<file path="src/rtl/l1_l2_arbiter.sv">
// Round-robin arbiter sharing one L2 line port between the L1 I-cache and D-cache.
// One transaction is in flight at a time; the response goes back only to its owner.
module l1_l2_arbiter #(
    parameter int unsigned ADDR_W   = 16,
    parameter int unsigned LINE_W   = 128,
    parameter int unsigned OFFSET_W = 4
) (
    input  logic              clk,
    input  logic              reset_n,
    input  logic              icache_pmem_read,
    input  logic [ADDR_W-1:0] icache_pmem_address,
    output logic [LINE_W-1:0] icache_pmem_rdata,
    output logic              icache_pmem_resp,
    input  logic              dcache_pmem_read,
    input  logic              dcache_pmem_write,
    input  logic [ADDR_W-1:0] dcache_pmem_address,
    input  logic [LINE_W-1:0] dcache_pmem_wdata,
    output logic [LINE_W-1:0] dcache_pmem_rdata,
    output logic              dcache_pmem_resp,
    output logic              l2_read,
    output logic              l2_write,
    output logic [ADDR_W-1:0] l2_address,
    output logic [LINE_W-1:0] l2_wdata,
    input  logic [LINE_W-1:0] l2_rdata,
    input  logic              l2_resp,
    output logic              grant_d
);

    typedef enum logic [1:0] {IDLE, SERVE_I, SERVE_D} state_e;

    localparam logic [ADDR_W-1:0] LINE_MASK = {{(ADDR_W-OFFSET_W){1'b1}}, {OFFSET_W{1'b0}}};

    state_e            state_q, state_d;
    logic              last_d_q, last_d_d;
    logic              op_wr_q, op_wr_d;
    logic [ADDR_W-1:0] addr_q, addr_d;
    logic [LINE_W-1:0] wdata_q, wdata_d;
    logic [LINE_W-1:0] irdata_q, irdata_d;
    logic [LINE_W-1:0] drdata_q, drdata_d;
    logic              ireq, dreq;

    assign ireq = icache_pmem_read;
    assign dreq = dcache_pmem_read | dcache_pmem_write;

    always_comb begin
        state_d  = state_q;
        last_d_d = last_d_q;
        op_wr_d  = op_wr_q;
        addr_d   = addr_q;
        wdata_d  = wdata_q;
        irdata_d = irdata_q;
        drdata_d = drdata_q;
        unique case (state_q)
            IDLE: begin
                // On a tie the side that did not win last time is granted.
                if (dreq && (!ireq || !last_d_q)) begin
                    state_d  = SERVE_D;
                    last_d_d = 1'b1;
                    addr_d   = dcache_pmem_address & LINE_MASK;
                    op_wr_d  = dcache_pmem_write;
                    if (dcache_pmem_write) begin
                        wdata_d = dcache_pmem_wdata;
                    end
                end else if (ireq) begin
                    state_d  = SERVE_I;
                    last_d_d = 1'b0;
                    addr_d   = icache_pmem_address & LINE_MASK;
                    op_wr_d  = 1'b0;
                end
            end
            SERVE_I: begin
                if (l2_resp) begin
                    irdata_d = l2_rdata;
                    state_d  = IDLE;
                end
            end
            SERVE_D: begin
                if (l2_resp) begin
                    drdata_d = l2_rdata;
                    state_d  = IDLE;
                end
            end
            default: state_d = IDLE;
        endcase
    end

    always_ff @(posedge clk or negedge reset_n) begin
        if (!reset_n) begin
            state_q  <= IDLE;
            last_d_q <= 1'b0;
            op_wr_q  <= 1'b0;
            addr_q   <= '0;
            wdata_q  <= '0;
            irdata_q <= '0;
            drdata_q <= '0;
        end else begin
            state_q  <= state_d;
            last_d_q <= last_d_d;
            op_wr_q  <= op_wr_d;
            addr_q   <= addr_d;
            wdata_q  <= wdata_d;
            irdata_q <= irdata_d;
            drdata_q <= drdata_d;
        end
    end

    assign l2_read    = (state_q != IDLE) && !op_wr_q;
    assign l2_write   = (state_q != IDLE) && op_wr_q;
    assign l2_address = addr_q;
    assign l2_wdata   = wdata_q;
    assign grant_d    = (state_q == SERVE_D);

    // Responses bypass the hold registers so the requester sees data in the resp cycle.
    assign icache_pmem_resp  = (state_q == SERVE_I) && l2_resp;
    assign dcache_pmem_resp  = (state_q == SERVE_D) && l2_resp;
    assign icache_pmem_rdata = icache_pmem_resp ? l2_rdata : irdata_q;
    assign dcache_pmem_rdata = dcache_pmem_resp ? l2_rdata : drdata_q;

endmodule

</file>
<file path="config.mk">
export PLATFORM = ihp-sg13g2
export DESIGN_NAME = l1_l2_arbiter
export DESIGN_NICKNAME = d
export VERILOG_FILES = /design/src/rtl/l1_l2_arbiter.sv
export SDC_FILE = /design/constraint.sdc
export NUM_CORES = 1
export LEC_CHECK = 0
export BUFFER_PORTS_ARGS = -buffer_cell sg13g2_buf_1
export CORE_UTILIZATION = 40
export DETAILED_ROUTE_END_ITERATION = 8
export PLACE_DENSITY_LB_ADDON = 0.12
export SLEW_MARGIN = 10
export SYNTH_ARGS = -nofsm -noshare
export SYNTH_HDL_FRONTEND = slang
export SYNTH_SLANG_ARGS = --single-unit
export TNS_END_PERCENT = 1
</file>
<file path="constraint.sdc">
create_clock -name clk -period 2.65 [get_ports clk]
set_input_delay 0.1325 -clock clk [delete_from_list [all_inputs] [get_ports clk]]
set_output_delay 0.1325 -clock clk [all_outputs]
set_load 0.05 [all_outputs]
</file>
==> results_dict.tcl <==
set metrics [dict create \
    outcome "complete, no violations" \
    num_vias 11100 \
    cap_violations 0 \
    mostFrequentLayoutCells "buf_1, mux2_1, dfrbpq_1" \
    synth.top_cell.area_share 0.690 \
    diodes 0 \
    io-pin-count 699 \
    drv_fanout 0 \
    fin_skew_ns 0.00937 \
    power_density_nw_per_um2 742 \
    nets 2268 \
    gp_congestion 0.615 \
    ir_drop_mv 16.5 \
    path_buf_inv 3 \
    htreeDepth 3 \
    grt-ovfl-total 0 \
    place_hpwl_mm 57.2 \
    core_um2 70400 \
    taps 0 \
    min_period_ns 2.08 \
    arrival_ns 1.95 \
    cts.sinks 400 \
    rows 70 \
    yosys_register_bits 400 \
    fin_area_um2 40100 \
    slowest_stage "buf_1" \
    cts_post_setup_buffers_inserted 0 \
    die-area_um2 90800 \
    drive_gt1_frac 0.0445 \
    fmax_mhz 481 \
    path_max_fanout 8 \
    clk_pin_slew_worst_paths_ns 0.03 \
    synth_cell_types 21 \
    max_stage_delay_ns 0.28 \
    min_period_over_period 0.785 \
    worstSetupPathType "flip-flop to output port" \
    clk_path_buf_depth 3 \
    synth_warnings 1 \
    avgSynthCellArea_um2 32.1 \
    grt_usage 0.101 \
    layout.cells.most_common "buf_1" \
    rsz0062_at_grt "false" \
    drc 0 \
    drtIter0Drc 392 \
    finalHoldViolations 0 \
    dr.pass1.iters 4 \
    ant_nets 0 \
    viasPerCell 5.63 \
    cp_top_family "buffers and inverters" \
    routedWlPerCell_um 37.1 \
    dpl_cell_area_um2 33400 \
    path_common_cell "buf_1" \
    setup_viol 0 \
    required_ns 2.52 \
    die_h_um 301 \
    end_kind "output port" \
    ys_top_cells_by_area "dfrbpq_1, mux2_1, buf_16" \
    antenna_found_initial 0 \
    crit_path_cell_trace "nor2b_2 > and2_1 > buf_1 > buf_1 > mux2_1 > buf_1" \
    syn_to_final_growth_pct 41.4 \
    ys_seq_area_frac 0.690 \
    setup.worst_path.start_class "flip-flop" \
    cp_num_cells 6 \
    cts.repair.resized 0 \
    wl_metal2_mm 36.9 \
    postSynthCellCount 884 \
    cts_buffers 59 \
    drt-total-wl_mm 73.3 \
    drv_slew 0 \
    grt_pass1_wl_mm 103 \
    tns_ns 0 \
    initial_utilization 0.403 \
    wl_metal4_um 994 \
    wl_metal3_mm 35.4 \
    worstRegToRegCells 5 \
    worstHoldPathCells 2 \
    whs_ns 0.0319 \
    grt_max_degree 9 \
    cts_tree "done" \
    clk_latency_ns 0.35 \
    p_leak_nw 2250 \
    portBuffers 686 \
    holdCritPathClass "primary input to flip-flop" \
    worst_pin_slew_ns 0.423 \
    synth_area_um2 28400 \
    grt_pass1_vias 12800 \
    slew-limit-headroom 0.831 \
    yosys.area.top_type "dfrbpq_1" \
    cts_root_buf "buf_8" \
    fp.dieW_um 301 \
]
## sequential cells by signal, summed over array words and instances (netlist names)
name,cells
drdata_q,128
irdata_q,128
l2_address,12
l2_wdata,128
last_d_q,1
op_wr_q,1
state_q,2
## metal layers
layer | track usage | up-vias | share of wire
Metal1 | - | 5646 | -
Metal2 | 0.230 | 5377 | 0.50
Metal3 | 0.175 | 112 | 0.48
Metal4 | 0.00216 | 4 | 0.014
Metal5 | 0 | - | 0.00014
## cell families after synthesis
kind of cell,after synthesis,share of synthesized area
muxes,408,0.261
DFF,400,0.690
buffers and inverters,56,0.0423
and+or+nand+nor,14,0.00447
AOI/OAI and AO/OA,5,0.00179
other,1,0.000256
## Yosys cell counts
cell type  number
mux2_1        408
dfrbpq_1      400
buf_8          17
buf_2          13
buf_16         12
buf_4           6
buf_1           4
inv_1           4
o21ai_1         4
nor2_1          3
nand2_1         2
nand2b_1        2
a21oi_2         1
and2_1          1
nand3_1         1
nand3b_1        1
nor2_2          1
nor2b_1         1
nor2b_2         1
nor3_1          1
tielo           1
## where the power goes
group	internal [mW]	total, mW	switching (mW)
logic	3.44	11.7	8.27
registers	12.3	13.0	0.662
clock network	3.30	5.06	1.77
total	19.1	29.8	10.7
## through the flow
step	cells	utilization	total power, mW	worst slack [ns]
after floorplan	887	-	21.7	1.33
after global placement	1667	0.474	24.6	0.921
after detailed placement	1667	0.474	24.6	0.885
after CTS	1974	0.569	29.9	0.486
after global routing	1978	0.570	30.8	0.370
final	1978	0.570	29.8	0.570
## repair_timing
action	in CTS	in global routing
setup endpoints to repair	0	0
hold endpoints to repair	345	5
hold buffers	242	4
## layout make-up
class	count	area (µm²)
clock buffer	65	2750
timing repair buffer	1078	10100
inverter	4	21.8
tie	4	29.0
multi-input combinational	427	7580
fill	3430	30200
sequential	400	19600
## final timing paths
check,slack (ns),endpoint,from
setup / recovery,0.57,dcache_pmem_rdata[20],state_q[1]
min in group asynchronous,0.27,irdata_q[49],reset_n
max in group asynchronous,1.62,irdata_q[71],reset_n
hold / removal,0.03,drdata_q[7],l2_rdata[7]
hold reg to reg,0.31,l2_wdata[19],l2_wdata[19]
setup reg to reg,1.13,drdata_q[20],state_q[1]
## worst register-to-register path: stages, from the launching register on
cell and delay [ns]:
dfrbpq_1 0.21, nor2b_2 0.14, and2_1 0.27, buf_1 0.26, buf_1 0.28, mux2_1 0.24
(Power assumes the default switching activity.)
